This design was run with a modified .lib file in place of the original IHP SG13G2 PDK's. Gate delays, capacitances and power were changed (see the excerpt below), so these are not the results of the original IHP SG13G2. The PDK's .lef, .gds and wire RC files are unchanged.

$ cat config.mk
export PLATFORM = ihp-sg13g2
export DESIGN_NAME = mem_arbiter_flat
export DESIGN_NICKNAME = d
export VERILOG_FILES = /design/src/rtl/mips_mem_pkg.sv /design/src/rtl/mem_arbiter_if.sv /design/src/rtl/arb_rr2.sv /design/src/rtl/mem_arbiter.sv /design/src/flat_wrapper.sv
export SDC_FILE = /design/constraint.sdc
export NUM_CORES = 1
export LEC_CHECK = 0
export ABC_AREA = 1
export BUFFER_PORTS_ARGS = -buffer_cell sg13g2_buf_4
export CAP_MARGIN = 20
export CORE_AREA = 20 20 172 190
export CTS_CLUSTER_SIZE = 7
export DETAILED_ROUTE_END_ITERATION = 12
export DIE_AREA = 0 0 192 210
export LIB_FILES = /design/modified/sg13g2_stdcell_typ_1p20V_25C.lib
export PLACE_DENSITY = 0.71
export SLEW_MARGIN = 20
export SYNTH_ARGS = -nofsm -noshare
export SYNTH_HDL_FRONTEND = slang
export SYNTH_HIERARCHICAL = 1
export SYNTH_SLANG_ARGS = --single-unit
$ cat constraint.sdc
create_clock -name clk -period 1.3 [get_ports clk]
set_input_delay 0.065 -clock clk [delete_from_list [all_inputs] [get_ports clk]]
set_output_delay 0.065 -clock clk [all_outputs]
set_load 0.01 [all_outputs]
$ cat src/rtl/mips_mem_pkg.sv
// Shared types and defaults for the pipeline memory arbiter.
package mips_mem_pkg;

   // Arbiter control states, one transaction per pass through the loop.
   typedef enum logic [1:0] {
      IDLE  = 2'd0,
      ISSUE = 2'd1,
      WAIT  = 2'd2,
      DONE  = 2'd3
   } state_t;

   // Which requester owns the current transaction.
   typedef enum logic {
      OWN_IF = 1'b0,
      OWN_D  = 1'b1
   } owner_t;

   // Cycles from the mem_en cycle to valid read data.
   localparam int MEM_LAT_DEFAULT = 2;

endpackage

$ cat src/rtl/mem_arbiter_if.sv
// Requester and memory-side signal bundle for mem_arbiter.
interface mem_arbiter_if #(
   parameter int ADDR_W = 32,
   parameter int DATA_W = 32
);
   // instruction-fetch port
   logic              if_req;
   logic [ADDR_W-1:0] if_addr;
   logic [DATA_W-1:0] if_rdata;
   logic              if_done;
   // data-memory port
   logic              d_req;
   logic              d_we;
   logic [ADDR_W-1:0] d_addr;
   logic [DATA_W-1:0] d_wdata;
   logic [DATA_W-1:0] d_rdata;
   logic              d_done;
   // shared memory port
   logic              mem_en;
   logic              mem_we;
   logic [ADDR_W-1:0] mem_addr;
   logic [DATA_W-1:0] mem_wdata;
   logic [DATA_W-1:0] mem_rdata;

   // Arbiter view.
   modport slave (
      input  if_req, if_addr, d_req, d_we, d_addr, d_wdata, mem_rdata,
      output if_rdata, if_done, d_rdata, d_done,
      output mem_en, mem_we, mem_addr, mem_wdata
   );

   // Environment view: pipeline stages plus the memory.
   modport master (
      output if_req, if_addr, d_req, d_we, d_addr, d_wdata, mem_rdata,
      input  if_rdata, if_done, d_rdata, d_done,
      input  mem_en, mem_we, mem_addr, mem_wdata
   );
endinterface

$ cat src/rtl/arb_rr2.sv
// Two-way round-robin picker: a lone requester wins, a tie goes to the
// port that was not served last.
module arb_rr2
   import mips_mem_pkg::*;
(
   input  logic [1:0] req,          // bit 0 = IF, bit 1 = D
   input  owner_t     last_owner,
   output logic       grant_valid,
   output owner_t     grant
);

   // Combinational grant decode.
   always_comb begin
      // NOTE: every output gets a default before any branch so no latch is inferred.
      grant_valid = |req;
      grant       = OWN_IF;
      if (req == 2'b11) begin
         grant = (last_owner == OWN_IF) ? OWN_D : OWN_IF;
      end else if (req[1]) begin
         grant = OWN_D;
      end
   end

endmodule

$ cat src/rtl/mem_arbiter.sv
// Serialises IF and D-stage accesses onto one fixed-latency memory port.
module mem_arbiter
   import mips_mem_pkg::*;
#(
   parameter int ADDR_W  = 32,
   parameter int DATA_W  = 32,
   parameter int MEM_LAT = MEM_LAT_DEFAULT
) (
   input  logic         clk,
   input  logic         rst,
   mem_arbiter_if.slave bus,
   output logic         busy
);

   localparam int              CNT_W   = $clog2(MEM_LAT + 1);
   localparam logic [CNT_W-1:0] LAT_CNT = CNT_W'(MEM_LAT);

   state_t            state_q, state_d;
   logic [CNT_W-1:0]  cnt_q, cnt_d;
   owner_t            owner_q, owner_d;
   owner_t            last_owner_q, last_owner_d;
   logic              we_q, we_d;
   logic              mem_en_q, mem_en_d;
   logic              mem_we_q, mem_we_d;
   logic [ADDR_W-1:0] mem_addr_q, mem_addr_d;
   logic [DATA_W-1:0] mem_wdata_q, mem_wdata_d;
   logic [DATA_W-1:0] if_rdata_q, if_rdata_d;
   logic [DATA_W-1:0] d_rdata_q, d_rdata_d;
   logic              if_done_q, if_done_d;
   logic              d_done_q, d_done_d;

   logic [1:0] req_vec;
   logic       grant_valid;
   owner_t     grant;

   assign req_vec = {bus.d_req, bus.if_req};

   arb_rr2 u_arb (
      .req         (req_vec),
      .last_owner  (last_owner_q),
      .grant_valid (grant_valid),
      .grant       (grant)
   );

   // Next-state and next-output decode; all outputs are registered below.
   always_comb begin
      state_d      = state_q;
      cnt_d        = cnt_q;
      owner_d      = owner_q;
      last_owner_d = last_owner_q;
      we_d         = we_q;
      mem_en_d     = 1'b0;
      mem_we_d     = 1'b0;
      mem_addr_d   = mem_addr_q;
      mem_wdata_d  = mem_wdata_q;
      if_rdata_d   = if_rdata_q;
      d_rdata_d    = d_rdata_q;
      if_done_d    = 1'b0;
      d_done_d     = 1'b0;
      unique case (state_q)
         IDLE: begin
            if (grant_valid) begin
               state_d      = ISSUE;
               owner_d      = grant;
               last_owner_d = grant;
               mem_en_d     = 1'b1;
               if (grant == OWN_D) begin
                  we_d        = bus.d_we;
                  mem_we_d    = bus.d_we;
                  mem_addr_d  = bus.d_addr;
                  mem_wdata_d = bus.d_wdata;
               end else begin
                  we_d       = 1'b0;
                  mem_addr_d = bus.if_addr;
               end
            end
         end
         ISSUE: begin
            state_d = WAIT;
            cnt_d   = CNT_W'(1);
         end
         WAIT: begin
            if (cnt_q == LAT_CNT) begin
               state_d = DONE;
               cnt_d   = '0;
               if (owner_q == OWN_D) begin
                  d_done_d = 1'b1;
                  if (!we_q) d_rdata_d = bus.mem_rdata;
               end else begin
                  if_done_d  = 1'b1;
                  if_rdata_d = bus.mem_rdata;
               end
            end else begin
               cnt_d = cnt_q + CNT_W'(1);
            end
         end
         DONE: begin
            state_d = IDLE;
         end
         default: state_d = IDLE;
      endcase
   end

   // State and output registers; reset aborts any transaction in flight.
   always_ff @(posedge clk or negedge rst) begin
      if (!rst) begin
         state_q      <= IDLE;
         cnt_q        <= '0;
         owner_q      <= OWN_IF;
         last_owner_q <= OWN_IF;
         we_q         <= 1'b0;
         mem_en_q     <= 1'b0;
         mem_we_q     <= 1'b0;
         mem_addr_q   <= '0;
         mem_wdata_q  <= '0;
         if_rdata_q   <= '0;
         d_rdata_q    <= '0;
         if_done_q    <= 1'b0;
         d_done_q     <= 1'b0;
      end else begin
         // NOTE: non-blocking assignments so every register samples pre-edge values.
         state_q      <= state_d;
         cnt_q        <= cnt_d;
         owner_q      <= owner_d;
         last_owner_q <= last_owner_d;
         we_q         <= we_d;
         mem_en_q     <= mem_en_d;
         mem_we_q     <= mem_we_d;
         mem_addr_q   <= mem_addr_d;
         mem_wdata_q  <= mem_wdata_d;
         if_rdata_q   <= if_rdata_d;
         d_rdata_q    <= d_rdata_d;
         if_done_q    <= if_done_d;
         d_done_q     <= d_done_d;
      end
   end

   assign bus.mem_en    = mem_en_q;
   assign bus.mem_we    = mem_we_q;
   assign bus.mem_addr  = mem_addr_q;
   assign bus.mem_wdata = mem_wdata_q;
   assign bus.if_rdata  = if_rdata_q;
   assign bus.if_done   = if_done_q;
   assign bus.d_rdata   = d_rdata_q;
   assign bus.d_done    = d_done_q;
   assign busy          = (state_q != IDLE);

endmodule

$ cat src/flat_wrapper.sv
// flat-port wrapper written by rule: the top's interface ports become plain ports
module mem_arbiter_flat import mips_mem_pkg::*;
#(
   parameter int ADDR_W  = 32,
   parameter int DATA_W  = 32,
   parameter int MEM_LAT = MEM_LAT_DEFAULT
)
  (clk, rst, busy, bus_if_req, bus_if_addr, bus_d_req, bus_d_we, bus_d_addr, bus_d_wdata, bus_mem_rdata, bus_if_rdata, bus_if_done, bus_d_rdata, bus_d_done, bus_mem_en, bus_mem_we, bus_mem_addr, bus_mem_wdata);
  mem_arbiter_if #(.ADDR_W(ADDR_W), .DATA_W(DATA_W)) bus_i ();
  input  logic clk;
  input  logic rst;
  output logic busy;
  input wire logic [$bits(bus_i.if_req)-1:0] bus_if_req;
  input wire logic [$bits(bus_i.if_addr)-1:0] bus_if_addr;
  input wire logic [$bits(bus_i.d_req)-1:0] bus_d_req;
  input wire logic [$bits(bus_i.d_we)-1:0] bus_d_we;
  input wire logic [$bits(bus_i.d_addr)-1:0] bus_d_addr;
  input wire logic [$bits(bus_i.d_wdata)-1:0] bus_d_wdata;
  input wire logic [$bits(bus_i.mem_rdata)-1:0] bus_mem_rdata;
  output wire logic [$bits(bus_i.if_rdata)-1:0] bus_if_rdata;
  output wire logic [$bits(bus_i.if_done)-1:0] bus_if_done;
  output wire logic [$bits(bus_i.d_rdata)-1:0] bus_d_rdata;
  output wire logic [$bits(bus_i.d_done)-1:0] bus_d_done;
  output wire logic [$bits(bus_i.mem_en)-1:0] bus_mem_en;
  output wire logic [$bits(bus_i.mem_we)-1:0] bus_mem_we;
  output wire logic [$bits(bus_i.mem_addr)-1:0] bus_mem_addr;
  output wire logic [$bits(bus_i.mem_wdata)-1:0] bus_mem_wdata;
  assign bus_i.if_req = bus_if_req;
  assign bus_i.if_addr = bus_if_addr;
  assign bus_i.d_req = bus_d_req;
  assign bus_i.d_we = bus_d_we;
  assign bus_i.d_addr = bus_d_addr;
  assign bus_i.d_wdata = bus_d_wdata;
  assign bus_i.mem_rdata = bus_mem_rdata;
  assign bus_if_rdata = bus_i.if_rdata;
  assign bus_if_done = bus_i.if_done;
  assign bus_d_rdata = bus_i.d_rdata;
  assign bus_d_done = bus_i.d_done;
  assign bus_mem_en = bus_i.mem_en;
  assign bus_mem_we = bus_i.mem_we;
  assign bus_mem_addr = bus_i.mem_addr;
  assign bus_mem_wdata = bus_i.mem_wdata;
  mem_arbiter #(.ADDR_W(ADDR_W), .DATA_W(DATA_W), .MEM_LAT(MEM_LAT)) u_core (.clk(clk), .rst(rst), .bus(bus_i), .busy(busy));
endmodule
$ cat ihp-sg13g2_excerpts/config.mk
# Some lines of ihp-sg13g2/config.mk
# The design's config.mk overrides what is set with ?=.
export DONT_USE_CELLS += \
sg13g2_lgcp_1 \
sg13g2_sighold \
sg13g2_slgcp_1 \
sg13g2_dfrbp_2
export IO_PLACER_V ?= Metal2
export IO_PLACER_H ?= Metal3
export MIN_ROUTING_LAYER    ?= Metal2
export MAX_ROUTING_LAYER    ?= Metal5
$ cat ihp-sg13g2_excerpts/tech.lef
# Some lines of ihp-sg13g2/lef/sg13g2_tech.lef
LAYER Metal1
  TYPE ROUTING ;
  DIRECTION HORIZONTAL ;
  PITCH 0.42 ;
  WIDTH 0.16 ;
END Metal1
LAYER Metal2
  TYPE ROUTING ;
  DIRECTION VERTICAL ;
  PITCH 0.48 ;
  WIDTH 0.20 ;
END Metal2
LAYER Metal3
  TYPE ROUTING ;
  DIRECTION HORIZONTAL ;
  PITCH 0.42 ;
  WIDTH 0.20 ;
END Metal3
LAYER Metal4
  TYPE ROUTING ;
  DIRECTION VERTICAL ;
  PITCH 0.48 ;
  WIDTH 0.20 ;
END Metal4
LAYER Metal5
  TYPE ROUTING ;
  DIRECTION HORIZONTAL ;
  PITCH 0.42 ;
  WIDTH 0.20 ;
END Metal5
# Some lines of ihp-sg13g2/lef/sg13g2_stdcell.lef
SITE CoreSite
  CLASS CORE ;
  SIZE 0.48 BY 3.78 ;
END CoreSite
$ cat ihp-sg13g2_excerpts/setRC.tcl
# Some lines of ihp-sg13g2/setRC.tcl
# kohm/um and pF/um, for estimates until the routed wires are extracted.
set_layer_rc -layer Metal2 -resistance 2.53519E-03 -capacitance 1.69121E-04
set_layer_rc -layer Metal3 -resistance 1.54329E-03 -capacitance 1.82832E-04
set_layer_rc -layer Metal4 -resistance 6.31424E-04 -capacitance 1.66454E-04
set_layer_rc -layer Metal5 -resistance 6.84051E-04 -capacitance 8.57431E-05
set_wire_rc -signal -resistance 2.07259E-03 -capacitance 1.73072E-04
set_wire_rc -clock -resistance 2.48603E-03 -capacitance 1.44812E-04
$ cat ihp-sg13g2_excerpts/modified/cells.lib
/* modified .lib (not the original values) */
/* Excerpt of the modified library that the flow read. It holds, for a selection of cell families,
   the type with the most total area after synthesis of run 1. It also covers part of the worst
   setup path after layout of run 1. Delay tables are given for some arcs of that path, cut to the
   rows and columns near its slews and loads. Where several tables fit an arc's edges, the slowest
   sets its delay; tables that set no delay on this path are left out. The other tables are samples,
   cut to their first index points. Other cells, attributes and tables are omitted. */
/* /design/modified/sg13g2_stdcell_typ_1p20V_25C.lib (modified) */
library (sg13g2_stdcell_typ_1p20V_25C) {
  delay_model : table_lookup;
  capacitive_load_unit (1,pf);
  leakage_power_unit : "1pW";
  time_unit : "1ns";
  voltage_unit : "1V";
  nom_voltage : 1.2;
  power_lut_template (POWER_7x7ds1) {
    variable_1 : input_transition_time;
    variable_2 : total_output_net_capacitance;
  }
  lu_table_template (TIMING_DELAY_7x7ds1) {
    variable_1 : input_net_transition;
    variable_2 : total_output_net_capacitance;
  }
  power_lut_template (passive_POWER_7x1ds1) {
    variable_1 : input_transition_time;
  }
  cell (sg13g2_a21oi_1) {
    area : 9.072;
    cell_leakage_power : 186.598;
    pin (Y) {
      direction : "output";
      function : "!((A1*A2)+B1)";
      max_capacitance : 0.3;
      timing () {
        related_pin : "B1";
        timing_sense : negative_unate;
        timing_type : combinational;
        when : "(A1 * !A2)";
        cell_rise (TIMING_DELAY_7x7ds1) {
          index_1 ("0.0186, 0.0966, 0.174");
          index_2 ("0.001, 0.0234");
          values ( \
            "0.0464644, 0.186776", \
            "0.0750479, 0.223775", \
            "0.0924659, 0.259059" \
          );
        }
      }
      internal_power () {
        related_pin : "B1";
        rise_power (POWER_7x7ds1) {
          index_1 ("0.0186, 0.0966");
          index_2 ("0.001, 0.0234");
          values ( \
            "0.00291031, 0.00349098", \
            "0.00283317, 0.00316801" \
          );
        }
      }
    }
    pin (A1) {
      direction : "input";
      capacitance : 0.00247141;
    }
    pin (A2) {
      direction : "input";
      capacitance : 0.00250058;
    }
    pin (B1) {
      direction : "input";
      capacitance : 0.0023602;
    }
  }
  cell (sg13g2_buf_2) {
    area : 9.072;
    pin (X) {
      direction : "output";
      function : "A";
      max_capacitance : 0.6;
      timing () {
        related_pin : "A";
        timing_sense : positive_unate;
        timing_type : combinational;
        cell_rise (TIMING_DELAY_7x7ds1) {
          index_1 ("0.0186, 0.0966");
          index_2 ("0.001, 0.0468");
          values ( \
            "0.0667213, 0.15018", \
            "0.111275, 0.19602" \
          );
        }
      }
    }
    pin (A) {
      direction : "input";
      capacitance : 0.00227876;
    }
  }
  cell (sg13g2_buf_8) {
    area : 23.5872;
    cell_leakage_power : 1378.45;
    pin (X) {
      direction : "output";
      function : "A";
      max_capacitance : 2.4;
    }
    pin (A) {
      direction : "input";
      capacitance : 0.00745223;
    }
  }
  cell (sg13g2_dfrbpq_1) {
    area : 48.9888;
    cell_leakage_power : 668.776;
    pin (Q) {
      direction : "output";
      function : "IQ";
      max_capacitance : 0.3;
    }
    pin (CLK) {
      direction : "input";
      capacitance : 0.00293586;
      internal_power () {
        rise_power (passive_POWER_7x1ds1) {
          index_1 ("0.0186, 0.0966");
          values ( \
            "0.0127038, 0.0122596" \
          );
        }
      }
    }
    pin (D) {
      direction : "input";
      capacitance : 0.0015048;
    }
    pin (RESET_B) {
      direction : "input";
      capacitance : 0.00539186;
    }
    ff (IQ,IQN) {
      clear : "RESET_B'";
      clocked_on : "CLK";
      next_state : "D";
    }
  }
  cell (sg13g2_dfrbpq_2) {
    area : 50.8032;
    pin (Q) {
      direction : "output";
      function : "IQ";
      max_capacitance : 0.6;
      timing () {
        related_pin : "CLK";
        timing_sense : non_unate;
        timing_type : rising_edge;
        cell_rise (TIMING_DELAY_7x7ds1) {
          index_1 ("0.0186, 0.0966");
          index_2 ("0.001, 0.0468, 0.078");
          values ( \
            "0.182552, 0.260777, 0.308256", \
            "0.223481, 0.301696, 0.349139" \
          );
        }
      }
    }
    pin (CLK) {
      direction : "input";
      capacitance : 0.0029458;
    }
    pin (D) {
      direction : "input";
      capacitance : 0.00150868;
    }
    pin (RESET_B) {
      direction : "input";
      capacitance : 0.00543856;
    }
    ff (IQ,IQN) {
      clear : "RESET_B'";
      clocked_on : "CLK";
      next_state : "D";
    }
  }
  cell (sg13g2_inv_1) {
    area : 5.4432;
    cell_leakage_power : 84.4243;
    pin (Y) {
      direction : "output";
      function : "!(A)";
      max_capacitance : 0.3;
    }
    pin (A) {
      direction : "input";
      capacitance : 0.0026954;
    }
  }
  cell (sg13g2_inv_2) {
    area : 7.2576;
    pin (Y) {
      direction : "output";
      function : "!(A)";
      max_capacitance : 0.6;
      timing () {
        related_pin : "A";
        timing_sense : negative_unate;
        timing_type : combinational;
        cell_fall (TIMING_DELAY_7x7ds1) {
          index_1 ("0.0186, 0.0966");
          index_2 ("0.001, 0.0468, 0.078");
          values ( \
            "0.0242239, 0.100334, 0.148618", \
            "0.0479053, 0.164149, 0.217056" \
          );
        }
      }
    }
    pin (A) {
      direction : "input";
      capacitance : 0.00533439;
    }
  }
  cell (sg13g2_nand2_1) {
    area : 7.2576;
    cell_leakage_power : 112.119;
    pin (Y) {
      direction : "output";
      function : "!(A*B)";
      max_capacitance : 0.3;
    }
    pin (A) {
      direction : "input";
      capacitance : 0.00337654;
    }
    pin (B) {
      direction : "input";
      capacitance : 0.0034844;
    }
  }
  cell (sg13g2_nand2_2) {
    area : 10.8864;
    pin (Y) {
      direction : "output";
      function : "!(A*B)";
      max_capacitance : 0.6;
      timing () {
        related_pin : "B";
        timing_sense : negative_unate;
        timing_type : combinational;
        cell_fall (TIMING_DELAY_7x7ds1) {
          index_1 ("0.0186, 0.0966, 0.174");
          index_2 ("0.001, 0.0468");
          values ( \
            "0.0476265, 0.189123", \
            "0.0814448, 0.241617", \
            "0.100431, 0.286418" \
          );
        }
      }
    }
    pin (A) {
      direction : "input";
      capacitance : 0.0065422;
    }
    pin (B) {
      direction : "input";
      capacitance : 0.00668436;
    }
  }
  cell (sg13g2_nor2_1) {
    area : 7.2576;
    cell_leakage_power : 155.067;
    pin (Y) {
      direction : "output";
      function : "!(A+B)";
      max_capacitance : 0.3;
      timing () {
        related_pin : "B";
        timing_sense : negative_unate;
        timing_type : combinational;
        cell_fall (TIMING_DELAY_7x7ds1) {
          index_1 ("0.0186, 0.0966");
          index_2 ("0.001, 0.0234");
          values ( \
            "0.0234744, 0.0789024", \
            "0.0462203, 0.128166" \
          );
        }
      }
      internal_power () {
        related_pin : "B";
        rise_power (POWER_7x7ds1) {
          index_1 ("0.0186, 0.0966, 0.174");
          index_2 ("0.001, 0.0234");
          values ( \
            "0.00279114, 0.00331319", \
            "0.0026869, 0.0029967", \
            "0.00287945, 0.00296906" \
          );
        }
      }
    }
    pin (A) {
      direction : "input";
      capacitance : 0.00264539;
    }
    pin (B) {
      direction : "input";
      capacitance : 0.00253958;
    }
  }
  cell (sg13g2_o21ai_1) {
    area : 9.072;
    cell_leakage_power : 159.566;
    pin (Y) {
      direction : "output";
      function : "!((A1+A2)*B1)";
      max_capacitance : 0.3;
      timing () {
        related_pin : "A1";
        timing_sense : negative_unate;
        timing_type : combinational;
        cell_rise (TIMING_DELAY_7x7ds1) {
          index_1 ("0.0186, 0.0966");
          index_2 ("0.001, 0.0234");
          values ( \
            "0.0634994, 0.212446", \
            "0.0905809, 0.24323" \
          );
        }
      }
    }
    pin (A1) {
      direction : "input";
      capacitance : 0.00380985;
    }
    pin (A2) {
      direction : "input";
      capacitance : 0.00377488;
    }
    pin (B1) {
      direction : "input";
      capacitance : 0.00362688;
    }
  }
  cell (sg13g2_xor2_1) {
    area : 14.5152;
    cell_leakage_power : 384.419;
    pin (X) {
      direction : "output";
      function : "(A^B)";
      max_capacitance : 0.3;
      timing () {
        related_pin : "A";
        timing_sense : non_unate;
        timing_type : combinational;
        cell_rise (TIMING_DELAY_7x7ds1) {
          index_1 ("0.0186, 0.0966, 0.174");
          index_2 ("0.001, 0.0234, 0.039");
          values ( \
            "0.0734077, 0.238334, 0.351291", \
            "0.109175, 0.279709, 0.393034", \
            "0.131062, 0.314538, 0.428811" \
          );
        }
      }
    }
    pin (A) {
      direction : "input";
      capacitance : 0.00591763;
    }
    pin (B) {
      direction : "input";
      capacitance : 0.00528968;
    }
  }
}
(results with the modified .lib)
## Cells and area after synthesis of run 1, for the excerpt's cell types

Instances and area:

| library cell | number | area (sq um) |
|---|---|---|
| dfrbpq_1 | 138 | 6760.5 |
| a21oi_1 | 129 | 1170.3 |
| nor2_1 | 144 | 1045.1 |
| inv_1 | 67 | 364.7 |
| buf_8 | 9 | 212.3 |
| buf_2 | 15 | 136.1 |
| inv_2 | 5 | 36.3 |
| o21ai_1 | 2 | 18.1 |
| nand2_1 | 2 | 14.5 |
| xor2_1 | 1 | 14.5 |
| nand2_2 | 1 | 10.9 |
| other types (10) | 115 | 1143.1 |
| all cells | 628 | 10926.3 |

## Worst setup path after layout of run 1, arc by arc

Extracted parasitics: loads include the wires, and delays are computed at the effective capacitance, not at the whole load.

- Path kind: register -> register
- Clock arrival at the launching flip-flop: 0.4125 ns

Arc by arc:

| library cell | arc | transitions | wire delay to the input (ns) | input slew (ns) | output load (pF) | arc delay (ns) |
|---|---|---|---|---|---|---|
| dfrbpq_2 | CLK->Q | rise->rise | 0.0000 | 0.0264 | 0.0165 | 0.2132 |
| inv_2 | A->Y | rise->fall | 0.0001 | 0.0506 | 0.0054 | 0.0428 |
| nor2_2 | B->Y | fall->rise | 0.0000 | 0.0275 | 0.0192 | 0.0962 |
| nand2_2 | B->Y | rise->fall | 0.0002 | 0.1024 | 0.0206 | 0.1519 |
| nor2_2 | B->Y | fall->rise | 0.0003 | 0.1100 | 0.0176 | 0.1244 |
| buf_1 | A->X | rise->rise | 0.0004 | 0.1075 | 0.0090 | 0.1304 |
| buf_8 | A->X | rise->rise | 0.0001 | 0.0566 | 0.0204 | 0.0974 |
| buf_2 | A->X | rise->rise | 0.0003 | 0.0298 | 0.0328 | 0.1308 |
| nor2_1 | B->Y | rise->fall | 0.0004 | 0.0904 | 0.0054 | 0.0600 |
| a21oi_1 | B1->Y | fall->rise | 0.0001 | 0.0390 | 0.0054 | 0.0819 |

- Data arrival time: 1.5435 ns
- Required time: 1.5783 ns
- Path slack: 0.0348 ns

(results with the modified .lib)
==> impl_metrics.yaml, run 1 <==
floorplan:
  floorplan.rows: 44
  floorplan.tapcells: 0
  floorplan.die.height_um: 210
  chipWidth_um: 192
  fp.dieArea_um2: 40320
  floorplan.io_pins: 266
  core_area_um2: 25230
  initial_util_pct: 43.31
critical_path:
  crit_path_start_kind: "flop"
  max_stage_delay_ns: 0.21
  worstSetupPathType: "reg -> reg"
  timing.critical_path.to_type: "flop"
  critical_path_peak_fanout: 8
  crit_slowest_cell: "sg13g2_dfrbpq_2"
  critPathMostFrequentCell: "sg13g2_nor2_2"
  cp_data_required_time_ns: 1.58
  worstPathArrival_ns: 1.54
  timing.critical_path.cells: "inv_2 > nor2_2 > nand2_2 > nor2_2 > buf_1 > buf_8 > buf_2 > nor2_1 > a21oi_1"
min_path:
  hold_class: "in -> async"
power:
  p_clk_share_pct: 26.8
  reported_net_switching_power_mw: 4.786
  share_comb_of_total_power_pct: 27.6
  internal-power_mw: 18.04
  vdd_ir_drop_max_v: 0.03262
  power.density_nw_per_um2: 1200
  pwr-share-seq_pct: 45.7
  p_sw_share_pct: 20.97
  leakage_nw: 1189
logic_synthesis:
  synth.top_cells.by_area: "sg13g2_dfrbpq_1 62%, sg13g2_a21oi_1 11%, sg13g2_nor2_1 9.6%, sg13g2_inv_1 3.3%, sg13g2_nor4_1 3.2%"
  synth_area_um2: 10930
  yosys_reg_bits: 138
  synth.yosys.warnings: 5
  synth_largest_type_area_fraction_pct: 61.87
  sequential_to_total_area_share_from_yosys_stat_pct: 61.87
  yosys.area.top_type: "sg13g2_dfrbpq_1"
  postSynthCellCount: 628
  yosys.cell_types.count: 21
  syn-num-nets: 761
  postSynthAreaPerCell_um2: 17.40
drt:
  vias_per_std_cell: 5.466
  detailedRoute.firstPassIterationCount: 4
  metal4WireLength_um: 1346
  wirelength_um: 32490
  drc: 0
  first_iter_violations: 493
  detail-route-antenna-nets: 0
  routed-wl-metal3_um: 13180
  post_drt_wl_per_cell_um: 28.40
  routed_vias: 6253
  detail_route.wirelength.metal2_um: 17950
cells_and_area:
  insertedDiodeCount: 0
  area_growth_pct: 74.03
  mostFrequentLayoutCell: "sg13g2_buf_4"
  final_nets: 1269
  layout.cells.most_common_list: "277 x sg13g2_buf_4, 144 x sg13g2_nor2_1, 137 x sg13g2_dfrbpq_1"
  drive_gt1_share_pct: 35.84
global_routing:
  global_route_metal3_utilization_pct: 15.17
  first_global_vias: 6466
  antenna_found_initial: 0
  track_usage_pct: 10.59
  grt.metal2_usage_pct: 27.73
  grt_start_max_net_pins: 17
  grt_busiest_layer: "Metal2"
  grt_first_pass_wirelength_um: 48300
  grt.metal4_usage_pct: 0.8849
  grt-ovfl-total: 0
placement:
  dp_hpwl_um: 22660
  port_buffers: 265
  gpl.final_weighted_congestion: 0.6096
timing:
  post-route-period-util_pct: 97.33
  fin_worst_skew_ns: 0.01444
  finalHoldViolations: 0
  tns_ns: 0
  slew-limit-headroom_pct: 87.86
  final-max-slew-violation-count: 0
  grt_setup_unrepaired: "true"
  finalSetupViolCount: 0
  timing.fmax_mhz: 790.4
  fanout_violations: 1
  hold_slack_ns: 0.08218
  tightest_slew_ns: 0.3044
  finalCriticalPeriod_ns: 1.265
outcome:
  violations_in_the_final_reports: "fanout limit"
  outcome: "finished with violations"
clock_tree:
  cts.root.buffer_cell: "sg13g2_buf_8"
  cts.htree.levels: 5
  cts-root-to-sink-buffers: 3
  tritoncts: "built"
  clock_sinks: 138
  clk_latency_ns: 0.43
  clkTransAtPathRegs_ns: 0.03
  cts_inserted_buffers: 49
job:
  maxCapViolCount: 0
## logic make-up (layout without fill, tap and decap cells)
group                  after synthesis  after routing  share of synthesized area (%)
AND/OR/NAND/NOR                    240            240                          18.55
buffers and inverters              116            632                          8.319
flip-flops                         138            138                          61.87
AO/OA/AOI/OAI                      133            133                          11.13
XOR/XNOR                             1              1                         0.1328
## synthesized netlist by cell type, drive strengths merged
cell / n
a21oi: 130
nand3: 1
a21o: 1
buf: 44
o21ai: 2
nor4: 32
dfrbpq: 138
inv: 72
nor2: 168
xor2: 1
nand2: 3
nor3: 1
nor2b: 35
## final timing paths
path / startpoint / endpoint / slack (ns) / cells after the start
max: u_core/state_q[1] / u_core/bus.if_rdata[6] / 0.03 / 9
max in group asynchronous: rst / u_core/bus.mem_addr[19] / 0.80 / 3
min reg2reg: u_core/bus.d_rdata[5] / u_core/bus.d_rdata[5] / 0.32 / 2
min: rst / u_core/bus.if_rdata[5] / 0.08 / 2
max reg2reg: u_core/state_q[1] / u_core/bus.if_rdata[6] / 0.03 / 9
min in group clk: bus_if_req / u_core/last_owner_q / 0.14 / 6
## final cells by class
class,instances,area (um2)
repair buffers,501,6913
fillers,962,6213
flip-flops and latches,138,6762
clock buffers,59,1649
inverters,72,402.8
multi-input cells,374,3288
## timing repair
action / 4_1_cts / 5_1_grt
endpoints found under the setup margin: 22 / 98
hold buffers: 129 / 0
setup buffers: 1 / 5
endpoints found under the hold margin: 130 / 0
gates resized for setup: 8 / 32
pin swaps: 1 / 2
## state kept, by name, summed over array words and instances (netlist names), 2 cells and up
| name | count |
|---|---|
| u_core/bus.d_rdata | 32 |
| u_core/bus.if_rdata | 32 |
| u_core/bus.mem_addr | 32 |
| u_core/bus.mem_wdata | 32 |
| u_core/cnt_q | 2 |
| u_core/state_q | 2 |
## power groups by stage
stage	clock network (mW)	registers [mW]	logic (mW)
global route	6.37	10.6	6.77
finish	6.11	10.4	6.29
global placement	0	10.4	5.64
CTS	6.15	10.4	6.12
detailed placement	0	10.4	5.80
floorplan	0	10.6	1.87
## routing by layer
| layer | up-vias | part of all wire, % |
|---|---|---|
| Metal5 | - | 0.028 |
| Metal2 | 2928 | 55 |
| Metal4 | 2 | 4.1 |
| Metal1 | 3154 | - |
| Metal3 | 169 | 41 |
## worst max-delay path, delay by kind of cell (launching register included)
kind	cells	cell delay [ns]
and+or+nand+nor	4	0.43
AOI/OAI and AO/OA	1	0.08
DFF	1	0.21
buffers and inverters	4	0.40
## per-stage QoR
step,area [um2],cells,worst slack (ns),utilization (%),power (mW)
after floorplan,10930,628,0.2096,-,12.50
after global placement,15040,950,-0.008474,59.61,16.05
after detailed placement,15040,950,-0.07114,59.61,16.24
after CTS,18840,1139,0.0005467,74.66,22.69
after global routing,19010,1144,-0.03778,75.37,23.72
final,19010,1144,0.03475,75.37,22.82
No activity file was read; power rests on OpenSTA's default activity.
==> inputs of run 2 (changes only) <==
- clock period: 1.3 -> 1.4 ns (I/O delays scaled with it)
(results with the modified .lib)
==> impl_metrics.yaml, run 2 (synthesized netlist as in run 1, its figures left out) <==
outcome:
  outcome: "finished with violations"
  violations_in_the_final_reports: "fanout limit"
timing:
  fanout_violations: 1
  hold_slack_ns: 0.1612
  final-max-slew-violation-count: 0
  finalSetupViolCount: 0
  fin_worst_skew_ns: 0.008309
  tns_ns: 0
  tightest_slew_ns: 0.3033
  post-route-period-util_pct: 96.13
  finalHoldViolations: 0
  finalCriticalPeriod_ns: 1.346
  grt_setup_unrepaired: "true"
  slew-limit-headroom_pct: 87.91
  timing.fmax_mhz: 743.0
  fin_ws_ns: 0.05412
critical_path:
  critPathMostFrequentCell: "sg13g2_nor2_2"
  cp_data_required_time_ns: 1.68
  max_stage_delay_ns: 0.23
  worst_r2r_endpoint: "u_core/bus.if_rdata[3]"
  timing.critical_path.cells: "inv_2 > nor2_2 > nand2_2 > nor2_2 > buf_4 > buf_1 > nor2_1 > a21oi_1"
  crit_path_start_kind: "flop"
  register_to_register_setup_slack_ns: 0.05
  timing.critical_path.to_type: "flop"
  rr_worst_depth: 8
  r2r_start: "u_core/state_q[1]"
  worstSetupPathType: "reg -> reg"
  critical_path_peak_fanout: 8
  crit_slowest_cell: "sg13g2_dfrbpq_1"
  worstPathArrival_ns: 1.62
placement:
  dpl_worst_slack_ns: 0.06735
  dp_hpwl_um: 22530
  dpl_cell_area_um2: 15050
  gpl.final_weighted_congestion: 0.6097
  port_buffers: 265
floorplan:
  floorplan.tapcells: 0
  chipWidth_um: 192
  floorplan.io_pins: 266
  floorplan.die.height_um: 210
  fp.dieArea_um2: 40320
  floorplan.rows: 44
  initial_util_pct: 43.31
  core_area_um2: 25230
drt:
  detailedRoute.firstPassIterationCount: 4
  vias_per_std_cell: 5.412
  routed_vias: 6224
  post_drt_wl_per_cell_um: 28.10
  detail_route.wirelength.metal2_um: 17760
  first_iter_violations: 330
  drc: 0
  routed-wl-metal3_um: 13270
  wirelength_um: 32310
  detail-route-antenna-nets: 0
  top_layer_used: "Metal4"
  metal4WireLength_um: 1287
cells_and_area:
  insertedDiodeCount: 0
  final_nets: 1275
  layout.cells.most_common_list: "277 x sg13g2_buf_4, 144 x sg13g2_nor2_1, 137 x sg13g2_dfrbpq_1"
  drive_gt1_share_pct: 33.30
  fillers: 941
  finish.utilization_pct: 74.95
  layout.cell_area.non_filler_um2: 18910
  area_growth_pct: 73.05
  mostFrequentLayoutCell: "sg13g2_buf_4"
clock_tree:
  clock_sinks: 138
  tritoncts: "built"
  clk_latency_ns: 0.42
  cts-root-to-sink-buffers: 3
  cts_inserted_buffers: 49
  cts.htree.levels: 5
  cts.root.buffer_cell: "sg13g2_buf_8"
  clkTransAtPathRegs_ns: 0.03
global_routing:
  first_global_vias: 6430
  antenna_found_initial: 0
  grt-ovfl-total: 0
  track_usage_pct: 10.49
  grt_first_pass_wirelength_um: 47860
  grt_start_max_net_pins: 17
min_path:
  hold_class: "in -> reg"
  hp-start: "bus_d_req"
  min_to: "u_core/bus.mem_we"
  holdPathStages: 6
power:
  vdd_ir_drop_max_v: 0.01036
  power.density_nw_per_um2: 1116
  leakage_nw: 1208
job:
  maxCapViolCount: 0
run 2: per-stage QoR:
stage | power, mW | cells
finish | 21.11 | 1150
global route | 21.96 | 1150
CTS | 21.08 | 1142
detailed placement | 15.09 | 953
global placement | 14.91 | 953
floorplan | 11.61 | 628
run 2: routing by layer:
layer / global-route usage, % / up-vias
Metal4: 0.7210 / 0
Metal2: 27.57 / 2922
Metal3: 15.08 / 133
Metal5: 0 / -
Metal1: - / 3169
run 2: cell type report:
class | instances | area [um2] | share of cell area, %
Clock buffer | 59 | 1649 | 8.723
Inverter | 72 | 401.0 | 2.121
Multi-Input combinational cell | 374 | 3257 | 17.22
Sequential cell | 138 | 6762 | 35.76
Timing Repair Buffer | 507 | 6838 | 36.17
run 2: worst max-delay path: cells and delay by family (launching register included):
family / cells / cell delay, ns
buffers and inverters: 3 / 0.42
AO/OA/AOI/OAI: 1 / 0.09
AND/OR/NAND/NOR: 4 / 0.47
flip-flops: 1 / 0.23
run 2: report_power, final:
group          internal, mW  switching (mW)  total (mW)
registers              8.96           0.722        9.68
clock network          4.29            1.38        5.67
logic                  3.43            2.32        5.76
run 2: how the worst max path moves through the flow:
stage	startpoint	to	cells past startpoint
after global placement	u_core/state_q[1]	u_core/bus.d_rdata[30]	8
final	u_core/state_q[1]	u_core/bus.if_rdata[3]	8
after detailed placement	u_core/state_q[1]	u_core/bus.d_rdata[30]	8
after CTS	u_core/state_q[1]	u_core/bus.d_rdata[25]	8
after global routing	u_core/state_q[1]	u_core/bus.if_rdata[3]	8
after floorplan	u_core/state_q[1]	u_core/bus.d_rdata[22]	8
run 2: timing repair:
action | in CTS | in global routing
hold buffers | 130 | 0
setup buffers | 0 | 8
resized for setup | 0 | 11
endpoints found under the hold margin | 132 | 0
endpoints found under the setup margin | 0 | 51
